==> src/rtl/vdp_cpu_vram_port_pkg.sv <==
// Shared definitions for the CPU-side VRAM port: port numbers, the
// decoded control-port command, the control-sequence state and the
// dot phase in which VRAM read data is valid.
package vdp_cpu_port_pkg;

  localparam logic [1:0] PORT_DATA = 2'd0;
  localparam logic [1:0] PORT_CTRL = 2'd1;

  // RAMDBI carries valid read data only in this dot phase
  localparam logic [1:0] READ_CAPTURE_DOTSTATE = 2'b01;

  typedef enum logic [1:0] {
    CMD_NONE,
    CMD_REGWR,
    CMD_ADDR_RD,
    CMD_ADDR_WR
  } ctrl_cmd_t;

  // Two-byte control sequence: waiting for the first or the second byte
  typedef enum logic {
    CTRL_FIRST,
    CTRL_SECOND
  } ctrl_state_t;

  // Second control byte: bit7 selects register write, bit6 selects
  // address set for write (no prefetch) versus read (with prefetch).
  function automatic ctrl_cmd_t decode_ctrl(input logic [7:0] b);
    if (b[7]) begin
      return CMD_REGWR;
    end else if (b[6]) begin
      return CMD_ADDR_WR;
    end else begin
      return CMD_ADDR_RD;
    end
  endfunction

endpackage

==> src/rtl/vdp_cpu_vram_port_if.sv <==
// CPU bus as seen by the VRAM port: a one-cycle access strobe with
// direction, port number and write data; read data and a stall back.
interface vdp_cpu_vram_port_if;
  logic       cpu_req;
  logic       cpu_wr;
  logic [1:0] cpu_port;
  logic [7:0] cpu_dbo;
  logic [7:0] cpu_dbi;
  logic       cpu_wait;

  modport master (
    output cpu_req, cpu_wr, cpu_port, cpu_dbo,
    input  cpu_dbi, cpu_wait
  );

  modport slave (
    input  cpu_req, cpu_wr, cpu_port, cpu_dbo,
    output cpu_dbi, cpu_wait
  );
endinterface

==> src/rtl/vdp_cpu_wr_fifo.sv <==
// Small write-data FIFO between the CPU data port and the VRAM write
// handshake. DEPTH must be a power of two so the pointers wrap freely.
// A push while full is accepted when a pop happens in the same cycle.
module vdp_cpu_wr_fifo #(
  parameter int DEPTH = 4,
  parameter int WIDTH = 8
) (
  input  logic             CLK21M,
  input  logic             RESET,
  input  logic             push,
  input  logic             pop,
  input  logic [WIDTH-1:0] din,
  output logic [WIDTH-1:0] head,
  output logic             full,
  output logic             empty
);
  localparam int AW = (DEPTH > 1) ? $clog2(DEPTH) : 1;

  logic [WIDTH-1:0] mem [DEPTH];
  logic [AW-1:0]    wr_ptr_reg;
  logic [AW-1:0]    rd_ptr_reg;
  logic [AW:0]      count_reg;
  logic             push_ok;
  logic             pop_ok;

  assign empty   = (count_reg == '0);
  assign full    = (count_reg == (AW+1)'(DEPTH));
  assign pop_ok  = pop & ~empty;
  assign push_ok = push & (~full | pop_ok);
  assign head    = mem[rd_ptr_reg];

  // Storage has no reset; only the pointers define what is valid
  always_ff @(posedge CLK21M) begin
    if (push_ok) begin
      mem[wr_ptr_reg] <= din;
    end
  end

  // Pointer and occupancy bookkeeping
  always_ff @(posedge CLK21M or posedge RESET) begin
    if (RESET) begin
      wr_ptr_reg <= '0;
      rd_ptr_reg <= '0;
      count_reg  <= '0;
    end else begin
      if (push_ok) wr_ptr_reg <= wr_ptr_reg + 1'b1;
      if (pop_ok)  rd_ptr_reg <= rd_ptr_reg + 1'b1;
      if (push_ok && !pop_ok)      count_reg <= count_reg + 1'b1;
      else if (pop_ok && !push_ok) count_reg <= count_reg - 1'b1;
    end
  end
endmodule

==> src/rtl/vdp_cpu_vram_port.sv <==
// CPU-side VRAM front end: turns CPU data/control port accesses into
// toggle handshakes toward the VRAM arbiter, keeps the one-byte
// read-ahead latch and decodes two-byte control sequences.
// Optional write buffering: define CPU_WRITE_FIFO_EN.
module vdp_cpu_vram_port
  import vdp_cpu_port_pkg::*;
#(
  parameter int FIFO_DEPTH = 4
) (
  input  logic                 CLK21M,
  input  logic                 RESET,
  input  logic [1:0]           DOTSTATE,
  vdp_cpu_vram_port_if.slave   cpu,
  input  logic [2:0]           reg_r14,
  input  logic [7:0]           RAMDBI,
  input  logic                 VDPVRAMWRACK,
  input  logic                 VDPVRAMRDACK,
  input  logic                 VDPVRAMADDRSETACK,
  input  logic                 VDPVRAMREADINGR,
  output logic                 VDPVRAMWRREQ,
  output logic                 VDPVRAMRDREQ,
  output logic                 VDPVRAMADDRSETREQ,
  output logic                 VDPVRAMREADINGA,
  output logic [16:0]          VDPVRAMACCESSADDRTMP,
  output logic [7:0]           VDPVRAMACCESSDATA,
  output logic                 reg_wr_en,
  output logic [5:0]           reg_num,
  output logic [7:0]           reg_data
);

  // Depth is only meaningful with write buffering; legal range 2..8, power of two
  if ((FIFO_DEPTH < 2) || (FIFO_DEPTH > 8) || ((FIFO_DEPTH & (FIFO_DEPTH - 1)) != 0)) begin : g_fifo_depth_unsupported
  end

  ctrl_state_t ctrl_state_reg, ctrl_state_next;
  ctrl_cmd_t   ctrl_cmd;
  logic        byte1_load;

  logic [7:0]  byte1_reg;
  logic [7:0]  latch_reg;
  logic [7:0]  data_reg;
  logic [16:0] addr_reg;
  logic        wrreq_reg, rdreq_reg, asreq_reg, readinga_reg;
  logic        reg_wr_en_reg;
  logic [5:0]  reg_num_reg;
  logic [7:0]  reg_data_reg;

  logic wr_pend, rd_pend, as_pend, any_pend;
  logic is_data, is_ctrl;
  logic data_wr_req, data_rd_req, ctrl_wr_req, ctrl_rd_req;
  logic addr_set_req;
  logic wr_block, order_block;
  logic cpu_wait_int, accept;

  assign wr_pend  = wrreq_reg ^ VDPVRAMWRACK;
  assign rd_pend  = rdreq_reg ^ VDPVRAMRDACK;
  assign as_pend  = asreq_reg ^ VDPVRAMADDRSETACK;
  assign any_pend = wr_pend | rd_pend | as_pend;

  assign is_data     = (cpu.cpu_port == PORT_DATA);
  assign is_ctrl     = (cpu.cpu_port == PORT_CTRL);
  assign data_wr_req = cpu.cpu_req & is_data &  cpu.cpu_wr;
  assign data_rd_req = cpu.cpu_req & is_data & ~cpu.cpu_wr;
  assign ctrl_wr_req = cpu.cpu_req & is_ctrl &  cpu.cpu_wr;
  assign ctrl_rd_req = cpu.cpu_req & is_ctrl & ~cpu.cpu_wr;

  assign addr_set_req = (ctrl_cmd == CMD_ADDR_RD) || (ctrl_cmd == CMD_ADDR_WR);

`ifdef CPU_WRITE_FIFO_EN
  logic       fifo_full, fifo_empty, fifo_pop, fifo_push, wr_issue;
  logic       wr_issued_reg;
  logic [7:0] fifo_head;

  // Head goes out when no write is in flight; it leaves the FIFO on its ack
  assign wr_issue    = ~fifo_empty & ~wr_issued_reg & ~wr_pend;
  assign fifo_pop    = wr_issued_reg & ~wr_pend;
  assign fifo_push   = accept & data_wr_req;
  assign wr_block    = fifo_full & ~fifo_pop;
  // Reads and address sets must not overtake buffered writes
  assign order_block = ~fifo_empty | wr_issued_reg;

  vdp_cpu_wr_fifo #(
    .DEPTH (FIFO_DEPTH),
    .WIDTH (8)
  ) u_wr_fifo (
    .CLK21M (CLK21M),
    .RESET  (RESET),
    .push   (fifo_push),
    .pop    (fifo_pop),
    .din    (cpu.cpu_dbo),
    .head   (fifo_head),
    .full   (fifo_full),
    .empty  (fifo_empty)
  );

  // Write handshake driven from the FIFO head
  always_ff @(posedge CLK21M or posedge RESET) begin
    if (RESET) begin
      data_reg      <= '0;
      wrreq_reg     <= 1'b0;
      wr_issued_reg <= 1'b0;
    end else if (wr_issue) begin
      data_reg      <= fifo_head;
      wrreq_reg     <= ~wrreq_reg;
      wr_issued_reg <= 1'b1;
    end else if (fifo_pop) begin
      wr_issued_reg <= 1'b0;
    end
  end
`else
  assign wr_block    = wr_pend;
  assign order_block = 1'b0;

  // Single write register: each accepted data write starts one request
  always_ff @(posedge CLK21M or posedge RESET) begin
    if (RESET) begin
      data_reg  <= '0;
      wrreq_reg <= 1'b0;
    end else if (accept && data_wr_req) begin
      data_reg  <= cpu.cpu_dbo;
      wrreq_reg <= ~wrreq_reg;
    end
  end
`endif

  assign cpu_wait_int = (data_wr_req & wr_block) |
                        ((data_rd_req | addr_set_req) & (any_pend | order_block));
  assign accept       = cpu.cpu_req & ~cpu_wait_int;

  // Control-sequence state register
  always_ff @(posedge CLK21M or posedge RESET) begin
    if (RESET) ctrl_state_reg <= CTRL_FIRST;
    else       ctrl_state_reg <= ctrl_state_next;
  end

  // Next state: control writes alternate bytes; other port 0/1 accesses resync
  always_comb begin
    ctrl_state_next = ctrl_state_reg;
    if (accept) begin
      if (ctrl_wr_req) begin
        ctrl_state_next = (ctrl_state_reg == CTRL_FIRST) ? CTRL_SECOND : CTRL_FIRST;
      end else if (data_wr_req || data_rd_req || ctrl_rd_req) begin
        ctrl_state_next = CTRL_FIRST;
      end
    end
  end

  // Outputs: first-byte capture and the decoded second-byte command
  always_comb begin
    byte1_load = 1'b0;
    ctrl_cmd   = CMD_NONE;
    if (ctrl_wr_req) begin
      if (ctrl_state_reg == CTRL_FIRST) byte1_load = accept;
      else                              ctrl_cmd   = decode_ctrl(cpu.cpu_dbo);
    end
  end

  // First control byte holding register
  always_ff @(posedge CLK21M or posedge RESET) begin
    if (RESET)           byte1_reg <= '0;
    else if (byte1_load) byte1_reg <= cpu.cpu_dbo;
  end

  // Address set and read prefetch requests
  always_ff @(posedge CLK21M or posedge RESET) begin
    if (RESET) begin
      addr_reg  <= '0;
      asreq_reg <= 1'b0;
      rdreq_reg <= 1'b0;
    end else if (accept && addr_set_req) begin
      addr_reg  <= {reg_r14, cpu.cpu_dbo[5:0], byte1_reg};
      asreq_reg <= ~asreq_reg;
      if (ctrl_cmd == CMD_ADDR_RD) rdreq_reg <= ~rdreq_reg;
    end else if (accept && data_rd_req) begin
      rdreq_reg <= ~rdreq_reg;
    end
  end

  // Register-write strobe, one cycle after the second control byte
  always_ff @(posedge CLK21M or posedge RESET) begin
    if (RESET) begin
      reg_wr_en_reg <= 1'b0;
      reg_num_reg   <= '0;
      reg_data_reg  <= '0;
    end else begin
      reg_wr_en_reg <= accept && (ctrl_cmd == CMD_REGWR);
      if (accept && (ctrl_cmd == CMD_REGWR)) begin
        reg_num_reg  <= cpu.cpu_dbo[5:0];
        reg_data_reg <= byte1_reg;
      end
    end
  end

  // Read-ahead capture once the arbiter has issued a read and data is valid
  always_ff @(posedge CLK21M or posedge RESET) begin
    if (RESET) begin
      latch_reg    <= '0;
      readinga_reg <= 1'b0;
    end else if ((VDPVRAMREADINGR != readinga_reg) && (DOTSTATE == READ_CAPTURE_DOTSTATE)) begin
      latch_reg    <= RAMDBI;
      readinga_reg <= VDPVRAMREADINGR;
    end
  end

  assign cpu.cpu_dbi          = latch_reg;
  assign cpu.cpu_wait         = cpu_wait_int;
  assign VDPVRAMWRREQ         = wrreq_reg;
  assign VDPVRAMRDREQ         = rdreq_reg;
  assign VDPVRAMADDRSETREQ    = asreq_reg;
  assign VDPVRAMREADINGA      = readinga_reg;
  assign VDPVRAMACCESSADDRTMP = addr_reg;
  assign VDPVRAMACCESSDATA    = data_reg;
  assign reg_wr_en            = reg_wr_en_reg;
  assign reg_num              = reg_num_reg;
  assign reg_data             = reg_data_reg;

endmodule

==> src/flat_wrapper.sv <==
// flat-port wrapper written by rule: the top's interface ports become plain ports
module vdp_cpu_vram_port_flat import vdp_cpu_port_pkg::*;
#(
  parameter int FIFO_DEPTH = 4
)
  (CLK21M, RESET, DOTSTATE, reg_r14, RAMDBI, VDPVRAMWRACK, VDPVRAMRDACK, VDPVRAMADDRSETACK, VDPVRAMREADINGR, VDPVRAMWRREQ, VDPVRAMRDREQ, VDPVRAMADDRSETREQ, VDPVRAMREADINGA, VDPVRAMACCESSADDRTMP, VDPVRAMACCESSDATA, reg_wr_en, reg_num, reg_data, cpu_cpu_req, cpu_cpu_wr, cpu_cpu_port, cpu_cpu_dbo, cpu_cpu_dbi, cpu_cpu_wait);
  vdp_cpu_vram_port_if cpu_i ();
  input  logic CLK21M;
  input  logic RESET;
  input  logic [1:0] DOTSTATE;
  input  logic [2:0] reg_r14;
  input  logic [7:0] RAMDBI;
  input  logic VDPVRAMWRACK;
  input  logic VDPVRAMRDACK;
  input  logic VDPVRAMADDRSETACK;
  input  logic VDPVRAMREADINGR;
  output logic VDPVRAMWRREQ;
  output logic VDPVRAMRDREQ;
  output logic VDPVRAMADDRSETREQ;
  output logic VDPVRAMREADINGA;
  output logic [16:0] VDPVRAMACCESSADDRTMP;
  output logic [7:0] VDPVRAMACCESSDATA;
  output logic reg_wr_en;
  output logic [5:0] reg_num;
  output logic [7:0] reg_data;
  input wire logic [$bits(cpu_i.cpu_req)-1:0] cpu_cpu_req;
  input wire logic [$bits(cpu_i.cpu_wr)-1:0] cpu_cpu_wr;
  input wire logic [$bits(cpu_i.cpu_port)-1:0] cpu_cpu_port;
  input wire logic [$bits(cpu_i.cpu_dbo)-1:0] cpu_cpu_dbo;
  output wire logic [$bits(cpu_i.cpu_dbi)-1:0] cpu_cpu_dbi;
  output wire logic [$bits(cpu_i.cpu_wait)-1:0] cpu_cpu_wait;
  assign cpu_i.cpu_req = cpu_cpu_req;
  assign cpu_i.cpu_wr = cpu_cpu_wr;
  assign cpu_i.cpu_port = cpu_cpu_port;
  assign cpu_i.cpu_dbo = cpu_cpu_dbo;
  assign cpu_cpu_dbi = cpu_i.cpu_dbi;
  assign cpu_cpu_wait = cpu_i.cpu_wait;
  vdp_cpu_vram_port #(.FIFO_DEPTH(FIFO_DEPTH)) u_core (.CLK21M(CLK21M), .RESET(RESET), .DOTSTATE(DOTSTATE), .cpu(cpu_i), .reg_r14(reg_r14), .RAMDBI(RAMDBI), .VDPVRAMWRACK(VDPVRAMWRACK), .VDPVRAMRDACK(VDPVRAMRDACK), .VDPVRAMADDRSETACK(VDPVRAMADDRSETACK), .VDPVRAMREADINGR(VDPVRAMREADINGR), .VDPVRAMWRREQ(VDPVRAMWRREQ), .VDPVRAMRDREQ(VDPVRAMRDREQ), .VDPVRAMADDRSETREQ(VDPVRAMADDRSETREQ), .VDPVRAMREADINGA(VDPVRAMREADINGA), .VDPVRAMACCESSADDRTMP(VDPVRAMACCESSADDRTMP), .VDPVRAMACCESSDATA(VDPVRAMACCESSDATA), .reg_wr_en(reg_wr_en), .reg_num(reg_num), .reg_data(reg_data));
endmodule
==> config.mk <==
export PLATFORM = ihp-sg13g2
export DESIGN_NAME = vdp_cpu_vram_port_flat
export DESIGN_NICKNAME = d
export VERILOG_FILES = /design/src/rtl/vdp_cpu_vram_port_pkg.sv /design/src/rtl/vdp_cpu_vram_port_if.sv /design/src/rtl/vdp_cpu_wr_fifo.sv /design/src/rtl/vdp_cpu_vram_port.sv /design/src/flat_wrapper.sv
export SDC_FILE = /design/constraint.sdc
export NUM_CORES = 1
export LEC_CHECK = 0
export BUFFER_PORTS_ARGS = -buffer_cell sg13g2_buf_2
export CORE_UTILIZATION = 51
export DETAILED_ROUTE_END_ITERATION = 6
export GPL_TIMING_DRIVEN = 0
export PLACE_DENSITY = 0.89
export SYNTH_ARGS = -nofsm -noshare
export SYNTH_HDL_FRONTEND = slang
export SYNTH_SLANG_ARGS = --single-unit
==> constraint.sdc <==
create_clock -name CLK21M -period 2.3 [get_ports CLK21M]
set_clock_uncertainty 0.15 [all_clocks]
set_input_delay 0 -clock CLK21M [delete_from_list [all_inputs] [get_ports CLK21M]]
set_output_delay 0 -clock CLK21M [all_outputs]
set_load 0.02 [all_outputs]
### After elaboration in Yosys (flattened, before gate mapping)

Cells that the tools add are included.

| storage, ports and cells | value |
|---|---|
| register bits | 61 |
| bits of input ports | 31 |
| output and inout port bits | 53 |

| operators by class | value |
|---|---|
| equal/unequal tests | 7 |
| muxes and demuxes | 12 |
| bitwise operators | 21 |
| reductions and logical operators | 13 |

Operators by type and width:

| kind | count |
|---|---|
| 1-bit bitwise AND | 9 |
| 1-bit two-way mux | 9 |
| 2-bit by 1-bit == test with 1-bit output (second input constant) | 3 |
| 2-bit two-way mux | 3 |
| 1-bit logical AND | 5 |
| 1-bit NOT | 5 |
| 2-bit == test (second input constant) | 2 |
| 1-bit OR | 4 |
| 2-bit AND reduction | 2 |
| 2-bit nonzero test | 2 |
| 1-bit logical OR | 3 |
| 1-bit XOR | 3 |
| 2-bit logical NOT | 1 |
| 2-bit by 1-bit inequality test with 1-bit output (second input constant) | 1 |
| 1-bit inequality test | 1 |

### Depth between registers and ports, before layout

Gate-level depths: netlist of the first run.

| depth | value |
|---|---|
| depth after elaboration | 14 |
| mapped depth | 6 |
| depth with buffers taken out | 5 |

### Worst setup path after synthesis of the first run

Ideal clock, no wire load.

| timing | value |
|---|---|
| path kind | reg-to-reg |
| start point | reg u_core.wrreq_reg, in the netlist u_core.VDPVRAMWRREQ |
| end point | reg u_core.addr_reg[0], in the netlist u_core.VDPVRAMACCESSADDRTMP[0] |
| library setup time | 0.119 ns |
| arrival | 0.935 ns |
| slack | 1.096 ns |
| cell stages (with the launch flop) | 7 |
| buffers on the path | 2 |
| period minus slack after synthesis | 1.204 ns |
| path through | dfrbpq_1 > xnor2_1 > and3_1 > nand2_2 > buf_8 > buf_16 > mux2_1 |

| between the ends | value |
|---|---|
| cells in the longest elaborated chain, start to end | 8 |
| elaborated cells between the ends (all ways) | 9 |

RTL lines:

| item | RTL line | RTL |
|---|---|---|
| start, declared | vdp_cpu_vram_port.sv:43 | `logic wrreq_reg, rdreq_reg, asreq_reg, readinga_reg;` |
| start signal, assigned | vdp_cpu_vram_port.sv:121 | `wrreq_reg <= ~wrreq_reg;` |
| 1-bit XOR (*) | vdp_cpu_vram_port.sv:55 | `assign wr_pend = wrreq_reg ^ VDPVRAMWRACK;` |
| 1-bit OR (2 in a row) | vdp_cpu_vram_port.sv:58 | `assign any_pend = wr_pend \| rd_pend \| as_pend;` |
| 1-bit bitwise AND | vdp_cpu_vram_port.sv:127 | `((data_rd_req \| addr_set_req) & (any_pend \| order_block));` |
| 1-bit OR (*) | vdp_cpu_vram_port.sv:126 | `assign cpu_wait_int = (data_wr_req & wr_block) \|` |
| 1-bit NOT (*) | vdp_cpu_vram_port.sv:128 | `assign accept = cpu.cpu_req & ~cpu_wait_int;` |
| 1-bit bitwise AND (*) | vdp_cpu_vram_port.sv:128 |  |
| 1-bit logical AND (*) | vdp_cpu_vram_port.sv:170 | `end else if (accept && addr_set_req) begin` |
| end signal, assigned | vdp_cpu_vram_port.sv:171 | `addr_reg <= {reg_r14, cpu.cpu_dbo[5:0], byte1_reg};` |
| end, declared | vdp_cpu_vram_port.sv:42 | `logic [16:0] addr_reg;` |

Every way passes the cells marked *; elsewhere a longest branch is shown, timed or not.
A chain may end at the register's enable or synchronous reset.

### Worst setup path after layout of the first run

| timing | value |
|---|---|
| start point | in cpu_cpu_port[1] |
| end point | reg u_core.reg_data_reg[0], in the netlist u_core.reg_data[0] |

| between the ends | value |
|---|---|
| cells in the longest elaborated chain, start to end | 12 |
| elaborated cells between the ends (all ways) | 19 |

RTL lines:

| item | RTL line | RTL |
|---|---|---|
| start, declared | flat_wrapper.sv:28 | `input wire logic [$bits(cpu_i.cpu_port)-1:0] cpu_cpu_port;` |
| 2-bit by 1-bit == test with 1-bit output | vdp_cpu_vram_port.sv:61 | `assign is_ctrl = (cpu.cpu_port == PORT_CTRL);` |
| 1-bit bitwise AND (2 in a row) | vdp_cpu_vram_port.sv:64 | `assign ctrl_wr_req = cpu.cpu_req & is_ctrl & cpu.cpu_wr;` |
| 2-bit two-way mux | vdp_cpu_vram_port.sv:152 | `if (ctrl_wr_req) begin` |
| 2-bit == test | vdp_cpu_vram_port.sv:67 | `assign addr_set_req = (ctrl_cmd == CMD_ADDR_RD) \|\| (ctrl_cmd == CMD_ADDR_WR);` |
| 1-bit logical OR | vdp_cpu_vram_port.sv:67 |  |
| 1-bit OR | vdp_cpu_vram_port.sv:127 |  |
| 1-bit bitwise AND | vdp_cpu_vram_port.sv:127 |  |
| 1-bit OR | vdp_cpu_vram_port.sv:126 |  |
| 1-bit NOT | vdp_cpu_vram_port.sv:128 |  |
| 1-bit bitwise AND | vdp_cpu_vram_port.sv:128 |  |
| 1-bit logical AND (*) | vdp_cpu_vram_port.sv:187 | `if (accept && (ctrl_cmd == CMD_REGWR)) begin` |
| end signal, assigned | vdp_cpu_vram_port.sv:189 | `reg_data_reg <= byte1_reg;` |
| end, declared | vdp_cpu_vram_port.sv:46 | `logic [7:0] reg_data_reg;` |

Marks and branches as above.

==> run_results.csv, run 1 <==
group,metric,value,unit
global_route,grt_use_metal3,13.2,%
die,floorplan.tapcells,0,
clocking,post_cts.resized_instances,0,
die,die-width,129,um
clocking,clk-insertion-delay-late,0.33,ns
critical_path,worstSetupEndpointType,"flip-flop",
global_route,grt-ovfl-total,0,
sta,totalNegativeSetupSlack,0,ns
route,first_iter_violations,129,
route,via_count,1776,
critical_path,cp.arrival,1.89,ns
layout,num-nets-final,343,
placement,routabilityCongestion,0.530,
sta,hold_viol,0,
critical_path,regToRegSetupSlack,0.48,ns
die,num_rows,24,
critical_path,regToRegStartpoint,"u_core.VDPVRAMWRREQ",
worst_hold_path,number_of_cells_on_the_worst_hold_path,5,
clocking,cts-buffers-inserted,17,
sta,finalHoldWorstSlack,0.0236,ns
layout,number_of_flip_flops_in_the_largest_register,17,
worst_hold_path,worstHoldPathType,"input port to flip-flop",
layout,num_antenna_cells,0,
clocking,post_cts.repair.setup_buffers,0,
global_route,gr_usage_total,8.41,%
layout,commonest_cells_after_routing_fill_and_taps_aside,"84 x sg13g2_buf_2, 61 x sg13g2_dfrbpq_1, 47 x sg13g2_mux2_1",
synthesis,post_synth_mux_area_share,22.5,%
layout,synthToLayoutAreaGrowth,42.4,%
worst_hold_path,hold-path-endpoint,"u_core.ctrl_state_reg",
route,postRouteWirelength,9.56,mm
placement,detailedPlacementHpwl,6.62,mm
synthesis,syn-instance-count,156,
die,floorplan.die_area,0.0166,mm2
layout,multiInputGateArea,0.00138,mm2
synthesis,synth-seq-cells,61,
critical_path,cp_cell_sequence,"dlygate4sd3_1, buf_2, nand2b_2, dlygate4sd3_1, nor3_2, buf_8, buf_1, mux2_1",
critical_path,critical_path.startpoint_type,"input port",
route,drt_pass1_iterations,4,
synthesis,netlist-cell-type-count,24,
sta,min_period,1.83,ns
clocking,cts_tree,"done",
sta,timing.final.max_slew_violations,0,
pwr,p_leak,195,nW
critical_path,worstRegToRegCells,8,
layout,final_core_util,75.8,%
synthesis,area_fraction_in_compound_gates_after_synthesis,1.49,%
critical_path,endpoint_of_the_most_critical_register_to_register_path,"u_core.VDPVRAMACCESSADDRTMP[13]",
clocking,cts.sink_count,61,
clocking,clock-root-buffer,"sg13g2_buf_4",
flow_run,maxCapViolCount,0,
worst_hold_path,worstHoldStart,"VDPVRAMRDACK",
critical_path,criticalPathCategory,"input port to flip-flop",
global_route,grt_pass1_vias,2027,
layout,final_common_cell,"sg13g2_buf_2",
layout,drive_gt1_share,37.7,%
clocking,ctsHtreeMaxLevel,4,
clocking,cts_buffer_depth,2,
clocking,hold_buffers,39,
sta,setup_viol,0,
die,die_h,129,um
global_route,grt.busiest_layer,"Metal2",
pwr,p_total,0.00331,W
sta,peak_freq,548,MHz
layout,fillerInstances,305,
global_route,largest_net_degree_at_the_start_of_global_routing,17,
sta,post-route-period-util,79.4,%
synthesis,syn-cell-area,0.00449,mm2
outcome,violated_checks,"fanout limit",
synthesis,synthXorXnorAreaFrac,2.26,%
critical_path,crit_fanout,8,
sta,fanout_violations,1,
global_route,global_route_wire_length_before_repair,14.5,mm
synthesis,post_synthesis_net_count,187,
placement,io_buffer_count,83,
global_route,gr_layer_usage_metal2,21.1,%
die,floorplan.initialDensity,53.2,%
critical_path,critPathBufInv,5,
route,viasPerCell,5.67,
die,core_area,0.00845,mm2
outcome,outcome,"finished with violations",
synthesis,synth-seq-area-share,66.5,%
synthesis,synthSimpleGateAreaFrac,4.44,%
critical_path,crit_slowest_cell,"sg13g2_dlygate4sd3_1",
global_route,initial_antenna_violation_count,0,
die,io_pins,84,
route,number_of_antenna_violating_nets_in_the_routed_design,0,
route,drc_errors,0,
synthesis,synth_comb_area_leader,"multiplexers",
critical_path,critPathMostFrequentCell,"sg13g2_dlygate4sd3_1",
clocking,clock_pin_slew_on_the_worst_setup_and_hold_paths,0.03,ns
global_route,global_route.usage.metal4,0.201,%
sta,worst-slew-pin-transition,0.341,ns
synthesis,synthesis.yosys.warnings,1,
sta,unrepaired_setup_endpoints_after_global_routing,"no",
layout,sequential_cell_area,0.00299,mm2
synthesis,syn-mean-instance-area,28.8,um2
critical_path,crit_family,"buffers and inverters",
route,post_drt_wl_per_cell,30.5,um
pwr,ir_drop,3190,uV
critical_path,biggest_cell_delay_along_the_critical_path,0.42,ns
critical_path,cp_data_required_time,2.36,ns
pwr,power_per_cell_area,517,mW/mm2
sta,maxSlewHeadroom,86.4,%
## Yosys cell counts
library cell	number	area share (%)
sg13g2_dfrbpq_1	61	67
sg13g2_mux2_1	47	19
sg13g2_mux2_2	8	3.6
sg13g2_xnor2_1	7	2.3
sg13g2_inv_1	4	0.48
sg13g2_o21ai_1	4	0.81
sg13g2_nand2_1	3	0.48
sg13g2_a21oi_1	2	0.40
sg13g2_buf_8	2	1.1
sg13g2_nand3_1	2	0.40
sg13g2_nor2_1	2	0.32
sg13g2_nor3_2	2	0.73
sg13g2_a21o_1	1	0.28
sg13g2_and3_1	1	0.28
sg13g2_buf_16	1	1.0
sg13g2_buf_2	1	0.20
sg13g2_nand2_2	1	0.24
sg13g2_nand2b_1	1	0.20
sg13g2_nand2b_2	1	0.32
sg13g2_nand4_1	1	0.24
sg13g2_nor2_2	1	0.24
sg13g2_nor2b_1	1	0.20
sg13g2_nor4_2	1	0.48
sg13g2_or3_1	1	0.28
## final cells by class
class | instances | share of cell area (%)
clock buffers | 17 | 6.12
flip-flops and latches | 61 | 46.7
plain buffers | 4 | 1.59
inverters | 4 | 0.340
repair buffers | 137 | 23.4
multi-input cells | 87 | 21.6
clock inverters | 3 | 0.255
## cell families after synthesis
kind of cell    Yosys count
buf+inv                   8
compound gates            7
flops                    61
mux                      55
xor+xnor                  7
simple gates             18
## stage by stage
step	instances	worst slack, ns	instance area (um2)
after floorplan	156	0.872	4490
after global placement	239	0.513	5250
after detailed placement	254	0.471	5350
after CTS	313	0.441	6400
after global routing	313	0.308	6400
final	313	0.474	6400
## worst reg2reg max path, stage delays in order (launching register included)
cell and delay (ns):
sg13g2_dfrbpq_1 0.20, sg13g2_xnor2_1 0.16, sg13g2_and3_1 0.14, sg13g2_nand2_2 0.05
sg13g2_buf_8 0.07, sg13g2_buf_1 0.28, sg13g2_buf_16 0.16, sg13g2_buf_1 0.25
sg13g2_mux2_1 0.23
## metal layers
metal   routed length [um]  part of all wire (%)
Metal2                5130                    54
Metal3                4240                    44
Metal4                 197                   2.1
Metal5                   0                     0
## worst max-delay path by stage
stage,startpoint,endpoint,cells after the start
after CTS,u_core.VDPVRAMWRREQ,u_core.VDPVRAMACCESSADDRTMP[13],8
after detailed placement,u_core.VDPVRAMWRREQ,u_core.VDPVRAMACCESSADDRTMP[13],8
after global placement,RESET,u_core.VDPVRAMACCESSDATA[1],2
after floorplan,RESET,u_core.VDPVRAMACCESSADDRTMP[0],1
after global routing,u_core.VDPVRAMWRREQ,u_core.VDPVRAMACCESSADDRTMP[13],8
final,cpu_cpu_port[1],u_core.reg_data[0],8
## where the power goes
part | switching, W | total (W) | internal, W
sequential | 0.0000973 | 0.00187 | 0.00178
clock | 0.000287 | 0.000813 | 0.000527
combinational | 0.000277 | 0.000619 | 0.000342
total | 0.000661 | 0.00331 | 0.00265
No activity file was read; power rests on OpenSTA's default activity.
==> run 2: changes to the inputs <==
--- a/config.mk
+++ b/config.mk
@@ -5,11 +5,12 @@
 export SDC_FILE = /design/constraint.sdc
 export NUM_CORES = 1
 export LEC_CHECK = 0
+export ABC_AREA = 1
 export BUFFER_PORTS_ARGS = -buffer_cell sg13g2_buf_2
-export CORE_UTILIZATION = 51
+export CORE_UTILIZATION = 47
 export DETAILED_ROUTE_END_ITERATION = 6
 export GPL_TIMING_DRIVEN = 0
-export PLACE_DENSITY = 0.89
+export PLACE_DENSITY = 0.85
 export SYNTH_ARGS = -nofsm -noshare
 export SYNTH_HDL_FRONTEND = slang
 export SYNTH_SLANG_ARGS = --single-unit
==> constraint.sdc (replaced) <==
create_clock -name CLK21M -period 1.5 [get_ports CLK21M]
set_clock_uncertainty 0.15 [all_clocks]
set_input_delay 0 -clock CLK21M [delete_from_list [all_inputs] [get_ports CLK21M]]
set_output_delay 0 -clock CLK21M [all_outputs]
set_load 0.02 [all_outputs]
==> run_results.csv, run 2 <==
group,metric,value,unit
outcome,outcome,"finished with violations",
outcome,violated_checks,"fanout limit",
placement,routabilityCongestion,0.534,
die,floorplan.tapcells,0,
layout,num-nets-final,449,
die,die-width,137,um
layout,fillerInstances,460,
die,floorplan.die_area,0.0188,mm2
layout,final_common_cell,"sg13g2_buf_2",
clocking,ctsHtreeMaxLevel,4,
pwr,ir_drop,5970,uV
synthesis,post_synthesis_net_count,288,
layout,multiInputGateArea,0.00157,mm2
layout,sequential_cell_area,0.00299,mm2
synthesis,synth.top_cell.area_share,61.1,%
route,post_drt_wl_per_cell,26.8,um
route,viasPerCell,5.62,
placement,place.detailed.instances,364,
synthesis,synthFlopType,"sg13g2_dfrbpq_1",
pwr,power_frac_clock,26.5,%
sta,totalNegativeSetupSlack,0,ns
route,number_of_antenna_violating_nets_in_the_routed_design,0,
critical_path,biggest_cell_delay_along_the_critical_path,0.40,ns
pwr,power_report.internal_total,0.00379,W
layout,synthToLayoutAreaGrowth,40.2,%
die,num_rows,26,
layout,final_core_util,68.8,%
synthesis,netlist_top_cells_area,"sg13g2_dfrbpq_1 61%, sg13g2_nand2_1 8.6%, sg13g2_nand3_1 6.3%",
pwr,switching_part_of_the_total_power,20.7,%
pwr,power_per_cell_area,697,mW/mm2
global_route,global_route_wire_length_before_repair,17.4,mm
layout,commonest_cells_after_routing_fill_and_taps_aside,"86 x sg13g2_buf_2, 58 x sg13g2_nand2_1, 58 x sg13g2_dfrbpq_1",
pwr,netSwitchingPower,0.000988,W
critical_path,critical_path.startpoint_type,"flip-flop",
sta,fin_ws,0.0849,ns
sta,maxSlewHeadroom,90.3,%
clocking,cts_buffer_depth,2,
clocking,clock_pin_slew_on_the_worst_setup_and_hold_paths,0.03,ns
critical_path,cp_data_required_time,1.55,ns
layout,final-instance-count-excl-fill,419,
layout,drive_gt1_share,34.4,%
clocking,cts_tree,"done",
sta,peak_freq,707,MHz
route,postRouteWirelength,11.2,mm
clocking,clock-root-buffer,"sg13g2_buf_4",
route,drt_pass1_iterations,4,
critical_path,cp_cell_sequence,"nand3_1, buf_8, buf_2, nand2_2, nand2b_2, nand2_2, o21ai_1, dlygate4sd3_1, nand2_1",
sta,min_period,1.42,ns
critical_path,worstSetupEndpointType,"flip-flop",
critical_path,critPathMostFrequentCell,"sg13g2_nand2_2",
critical_path,crit_slowest_cell,"sg13g2_dlygate4sd3_1",
worst_hold_path,worstHoldPathType,"input port to flip-flop",
route,drc_errors,0,
global_route,initial_antenna_violation_count,0,
sta,post-route-period-util,94.3,%
clocking,cts.sink_count,61,
critical_path,critPathBufInv,3,
synthesis,synth-seq-area-share,61.1,%
global_route,largest_net_degree_at_the_start_of_global_routing,17,
global_route,gr_usage_total,8.30,%
sta,worst-slew-pin-transition,0.243,ns
sta,timing.final.max_slew_violations,0,
die,die_h,137,um
placement,setup_slack_at_placement,-0.356,ns
global_route,grt_pass1_vias,2444,
route,via_count,2355,
clocking,clk-insertion-delay-late,0.32,ns
die,io_pins,84,
synthesis,synth.most_common_cell,"sg13g2_dfrbpq_1",
die,core_area,0.00995,mm2
layout,num_antenna_cells,0,
pwr,p_leak,254,nW
synthesis,synthesis.yosys.warnings,1,
synthesis,syn-instance-count,257,
clocking,cts-buffers-inserted,17,
critical_path,cp.arrival,1.47,ns
critical_path,criticalPathCategory,"flip-flop to flip-flop",
placement,detailedPlacementHpwl,8.20,mm
critical_path,crit_family,"buffers and inverters",
pwr,combinationalPowerShare,16.4,%
synthesis,synth_top_cells_by_count,"61 x sg13g2_dfrbpq_1, 58 x sg13g2_nand2_1, 34 x sg13g2_nand3_1",
sta,hold_viol,0,
synthesis,synth-seq-cells,61,
flow_run,maxCapViolCount,0,
sta,fanout_violations,1,
pwr,seq_power_share,57.1,%
synthesis,syn-cell-area,0.00489,mm2
global_route,grt-ovfl-total,0,
synthesis,syn-mean-instance-area,19.0,um2
route,first_iter_violations,106,
die,floorplan.initialDensity,49.1,%
synthesis,netlist-cell-type-count,23,
synthesis,synth_largest_area_cell,"sg13g2_dfrbpq_1",
layout,number_of_flip_flops_in_the_largest_register,17,
sta,finalHoldWorstSlack,0.0141,ns
critical_path,crit_fanout,6,
sta,setup_viol,0,
placement,io_buffer_count,83,
## run 2: cell count changes after synthesis, moves of 7 or more
cell / change
sg13g2_inv_1: +14
sg13g2_mux2_1: -31
sg13g2_xnor2_1: -7
sg13g2_nand2_1: +55
sg13g2_mux2_2: -8
sg13g2_nand3_1: +32
sg13g2_nand2_2: +15
sg13g2_buf_1: +7
## run 2: cell type report
cell class / count / share of cell area, %
Sequential cell: 61 / 43.7
Clock buffer: 17 / 5.72
Buffer: 14 / 3.26
Inverter: 20 / 1.69
Multi-Input combinational cell: 162 / 23.0
Clock inverter: 3 / 0.238
Timing Repair Buffer: 142 / 22.4
## run 2: power by group through the flow
stage	clock network, W	registers, W	logic, W
finish	0.00127	0.00273	0.000784
CTS	0.00128	0.00273	0.000774
global route	0.00136	0.00276	0.000842
detailed placement	0	0.00275	0.000698
floorplan	0	0.00287	0.000237
global placement	0	0.00274	0.000669
## run 2: cells by family after synthesis
| family | count (synthesis) | share of synthesized area (%) |
|---|---|---|
| compound gates | 20 | 3.93 |
| simple gates | 123 | 21.3 |
| mux | 16 | 5.94 |
| flops | 61 | 61.1 |
| buf+inv | 34 | 6.76 |
| xor+xnor | 3 | 0.891 |
## run 2: worst min-delay path: stages
cell and delay [ns]:
sg13g2_buf_2 0.06, sg13g2_xor2_1 0.10, sg13g2_inv_1 0.05, sg13g2_a21oi_2 0.05
sg13g2_nor2_2 0.04, sg13g2_nand3_1 0.04, sg13g2_nand2_1 0.05, sg13g2_nand2_1 0.04
## run 2: stage by stage
stage | area, um2 | total power, W
2_1_floorplan | 4890 | 0.00311
3_3_place_gp | 5640 | 0.00341
3_5_place_dp | 5820 | 0.00344
4_1_cts | 6760 | 0.00477
5_1_grt | 6850 | 0.00496
6_report | 6850 | 0.00478
## run 2: repair_timing
item                                    CTS  global route
pin swaps                                 1             7
endpoints found under the hold margin    49             0
endpoints found under the setup margin   27            24
hold buffers                             30             0
resized for setup                        13            10
setup buffers                             0             5
cloned                                    0             0
## run 2: path summary, 6_finish.rpt
check                      depth (start not counted)  slack, ns                            start                              end
max reg2reg                                        9       0.08            u_core.ctrl_state_reg            u_core.ctrl_state_reg
min                                                8       0.01                     VDPVRAMWRACK              u_core.VDPVRAMRDREQ
min reg2reg                                        2       0.13  u_core.VDPVRAMACCESSADDRTMP[15]  u_core.VDPVRAMACCESSADDRTMP[15]
max                                                9       0.08            u_core.ctrl_state_reg            u_core.ctrl_state_reg
min in group asynchronous                          4       0.27                            RESET                u_core.reg_num[0]
max in group asynchronous                          6       0.43                            RESET            u_core.cpu.cpu_dbi[0]
## run 2: per-layer routing
| metal | track usage [%] | up-vias | wire length (um) |
|---|---|---|---|
| Metal5 | 0 | - | 4 |
| Metal2 | 22.3 | 1091 | 6270 |
| Metal1 | - | 1203 | - |
| Metal3 | 11.9 | 59 | 4580 |
| Metal4 | 0.343 | 2 | 365 |
==> run 3: changes to the inputs <==
--- a/config.mk
+++ b/config.mk
@@ -6,11 +6,10 @@
 export NUM_CORES = 1
 export LEC_CHECK = 0
 export ABC_AREA = 1
-export BUFFER_PORTS_ARGS = -buffer_cell sg13g2_buf_2
-export CORE_UTILIZATION = 47
+export CORE_UTILIZATION = 51
 export DETAILED_ROUTE_END_ITERATION = 6
-export GPL_TIMING_DRIVEN = 0
-export PLACE_DENSITY = 0.85
+export DONT_BUFFER_PORTS = 1
+export PLACE_DENSITY = 0.8
 export SYNTH_ARGS = -nofsm -noshare
 export SYNTH_HDL_FRONTEND = slang
 export SYNTH_SLANG_ARGS = --single-unit
==> run_results.csv, run 3 (same netlist as run 2, synthesis figures left out) <==
group,metric,value,unit
layout,num_antenna_cells,0,
clocking,clock-root-buffer,"sg13g2_buf_4",
die,num_rows,25,
clocking,clock_pin_slew_on_the_worst_setup_and_hold_paths,0.03,ns
route,postRouteWirelength,9.78,mm
worst_hold_path,worstHoldPathType,"input port to flip-flop",
sta,unrepaired_setup_endpoints_after_global_routing,"no",
sta,setup_viol,0,
pwr,ir_drop,7080,uV
route,drt_pass1_iterations,4,
pwr,power_per_cell_area,761,mW/mm2
die,io_pins,84,
sta,peak_freq,694,MHz
global_route,grt.busiest_layer,"Metal2",
sta,hold_viol,0,
layout,drive_gt1_share,15.5,%
global_route,global_route_wire_length_before_repair,15.1,mm
pwr,p_leak,251,nW
layout,final_design_area_no_fill,0.00600,mm2
global_route,gr_layer_usage_metal2,21.4,%
clocking,clk-insertion-delay-late,0.33,ns
die,die_h,133,um
die,die-width,133,um
route,first_iter_violations,114,
global_route,grt_use_metal3,11.7,%
placement,detailedPlacementHpwl,7.28,mm
outcome,outcome,"finished with violations",
global_route,gr_usage_total,7.98,%
critical_path,criticalPathCategory,"input port to flip-flop",
sta,fanout_violations,1,
sta,post-route-period-util,96.1,%
die,floorplan.initialDensity,53.1,%
clocking,cts.sink_count,61,
sta,finalHoldWorstSlack,0.0233,ns
clocking,cts_tree,"done",
placement,place.detailed.instances,276,
critical_path,crit_fanout,8,
route,post_drt_wl_per_cell,29.2,um
clocking,cts-buffers-inserted,17,
clocking,cts_buffer_depth,2,
critical_path,cp_cell_sequence,"dlygate4sd3_1, nand2_2, inv_1, nand2_2, nor2_2, dlygate4sd3_1, nand3_1, buf_2, nand2_1, nand2_1",
layout,number_of_flip_flops_in_the_largest_register,17,
route,number_of_antenna_violating_nets_in_the_routed_design,0,
critical_path,worstSetupEndpointType,"flip-flop",
route,via_count,1997,
layout,final_common_cell,"sg13g2_dfrbpq_1",
global_route,grt-ovfl-total,0,
layout,final-instance-count-excl-fill,335,
critical_path,crit_slowest_cell,"sg13g2_dlygate4sd3_1",
sta,totalNegativeSetupSlack,0,ns
clocking,ctsHtreeMaxLevel,4,
critical_path,cp_data_required_time,1.56,ns
global_route,grt_pass1_vias,2091,
layout,num-nets-final,365,
sta,maxSlewHeadroom,89.2,%
global_route,initial_antenna_violation_count,0,
sta,fin_ws,0.0588,ns
critical_path,critical_path.startpoint_type,"input port",
outcome,violated_checks,"fanout limit",
placement,setup_slack_at_placement,0.165,ns
placement,io_buffer_count,0,
layout,commonest_cells_after_routing_fill_and_taps_aside,"61 x sg13g2_dfrbpq_1, 58 x sg13g2_nand2_1, 38 x sg13g2_dlygate4sd3_1",
placement,routabilityCongestion,0.515,
critical_path,cp.arrival,1.50,ns
die,floorplan.tapcells,0,
sta,timing.final.max_slew_violations,0,
flow_run,maxCapViolCount,0,
route,viasPerCell,5.96,
placement,placed_cell_area,0.00494,mm2
layout,synthToLayoutAreaGrowth,22.7,%
global_route,largest_net_degree_at_the_start_of_global_routing,17,
route,drc_errors,0,
sta,worst-slew-pin-transition,0.271,ns
die,floorplan.die_area,0.0177,mm2
sta,min_period,1.44,ns
critical_path,biggest_cell_delay_along_the_critical_path,0.42,ns
global_route,global_route.usage.metal4,0,%
die,core_area,0.00921,mm2
[run 3: changes by cell type in the layout (fill, tap and decap cells not counted), sizes merged]
cell,previous run,this run
dlygate4sd3,30,38
buf,143,51
[run 3: worst max-delay path, delay by kind of cell]
kind / cells / cell delay, ns
and+or+nand+nor: 6 / 0.48
buffers and inverters: 4 / 1.01
[run 3: power breakdown]
| part | total (W) | internal (W) | switching, W |
|---|---|---|---|
| clock | 0.00125 | 0.000807 | 0.000443 |
| sequential | 0.00290 | 0.00261 | 0.000290 |
| combinational | 0.000416 | 0.000231 | 0.000184 |
| total | 0.00456 | 0.00364 | 0.000918 |
[run 3: repair_timing]
action                     CTS  global route
hold buffers                37             1
resized for setup            0             4
hold endpoints to repair    66             1
setup buffers                0             1
setup endpoints to repair    0            17
[run 3: final cells by class]
| type | count | area (um2) |
|---|---|---|
| flip-flops and latches | 61 | 2990 |
| inverters | 20 | 116 |
| clock buffers | 17 | 392 |
| clock inverters | 3 | 16.3 |
| multi-input cells | 162 | 1570 |
| fillers | 421 | 3210 |
| repair buffers | 72 | 914 |
[run 3: through the flow]
| stage | util, % | total power (W) |
|---|---|---|
| 3_5_place_dp | 53.7 | 0.00324 |
| 4_1_cts | 64.7 | 0.00459 |
| 3_3_place_gp | 53.7 | 0.00322 |
| 2_1_floorplan | - | 0.00311 |
| 6_report | 65.1 | 0.00456 |
| 5_1_grt | 65.1 | 0.00474 |
[run 3: path summary, 6_finish.rpt]
kind / start / to / slack (ns) / depth (start not counted)
max: cpu_cpu_req / u_core.VDPVRAMACCESSDATA[0] / 0.06 / 10
min: reg_r14[0] / u_core.VDPVRAMACCESSADDRTMP[14] / 0.02 / 3
max reg2reg: u_core.VDPVRAMREADINGA / u_core.cpu.cpu_dbi[4] / 0.11 / 6
min reg2reg: u_core.byte1_reg[3] / u_core.byte1_reg[3] / 0.16 / 2
max in group asynchronous: RESET / u_core.VDPVRAMACCESSDATA[7] / 0.59 / 4
min in group asynchronous: RESET / u_core.byte1_reg[6] / 0.21 / 2
[run 3: per-layer routing]
layer | part of all wire, % | wire length [um]
Metal2 | 58 | 5670
Metal3 | 41 | 4030
Metal4 | 0.83 | 81
Metal5 | 0 | 0
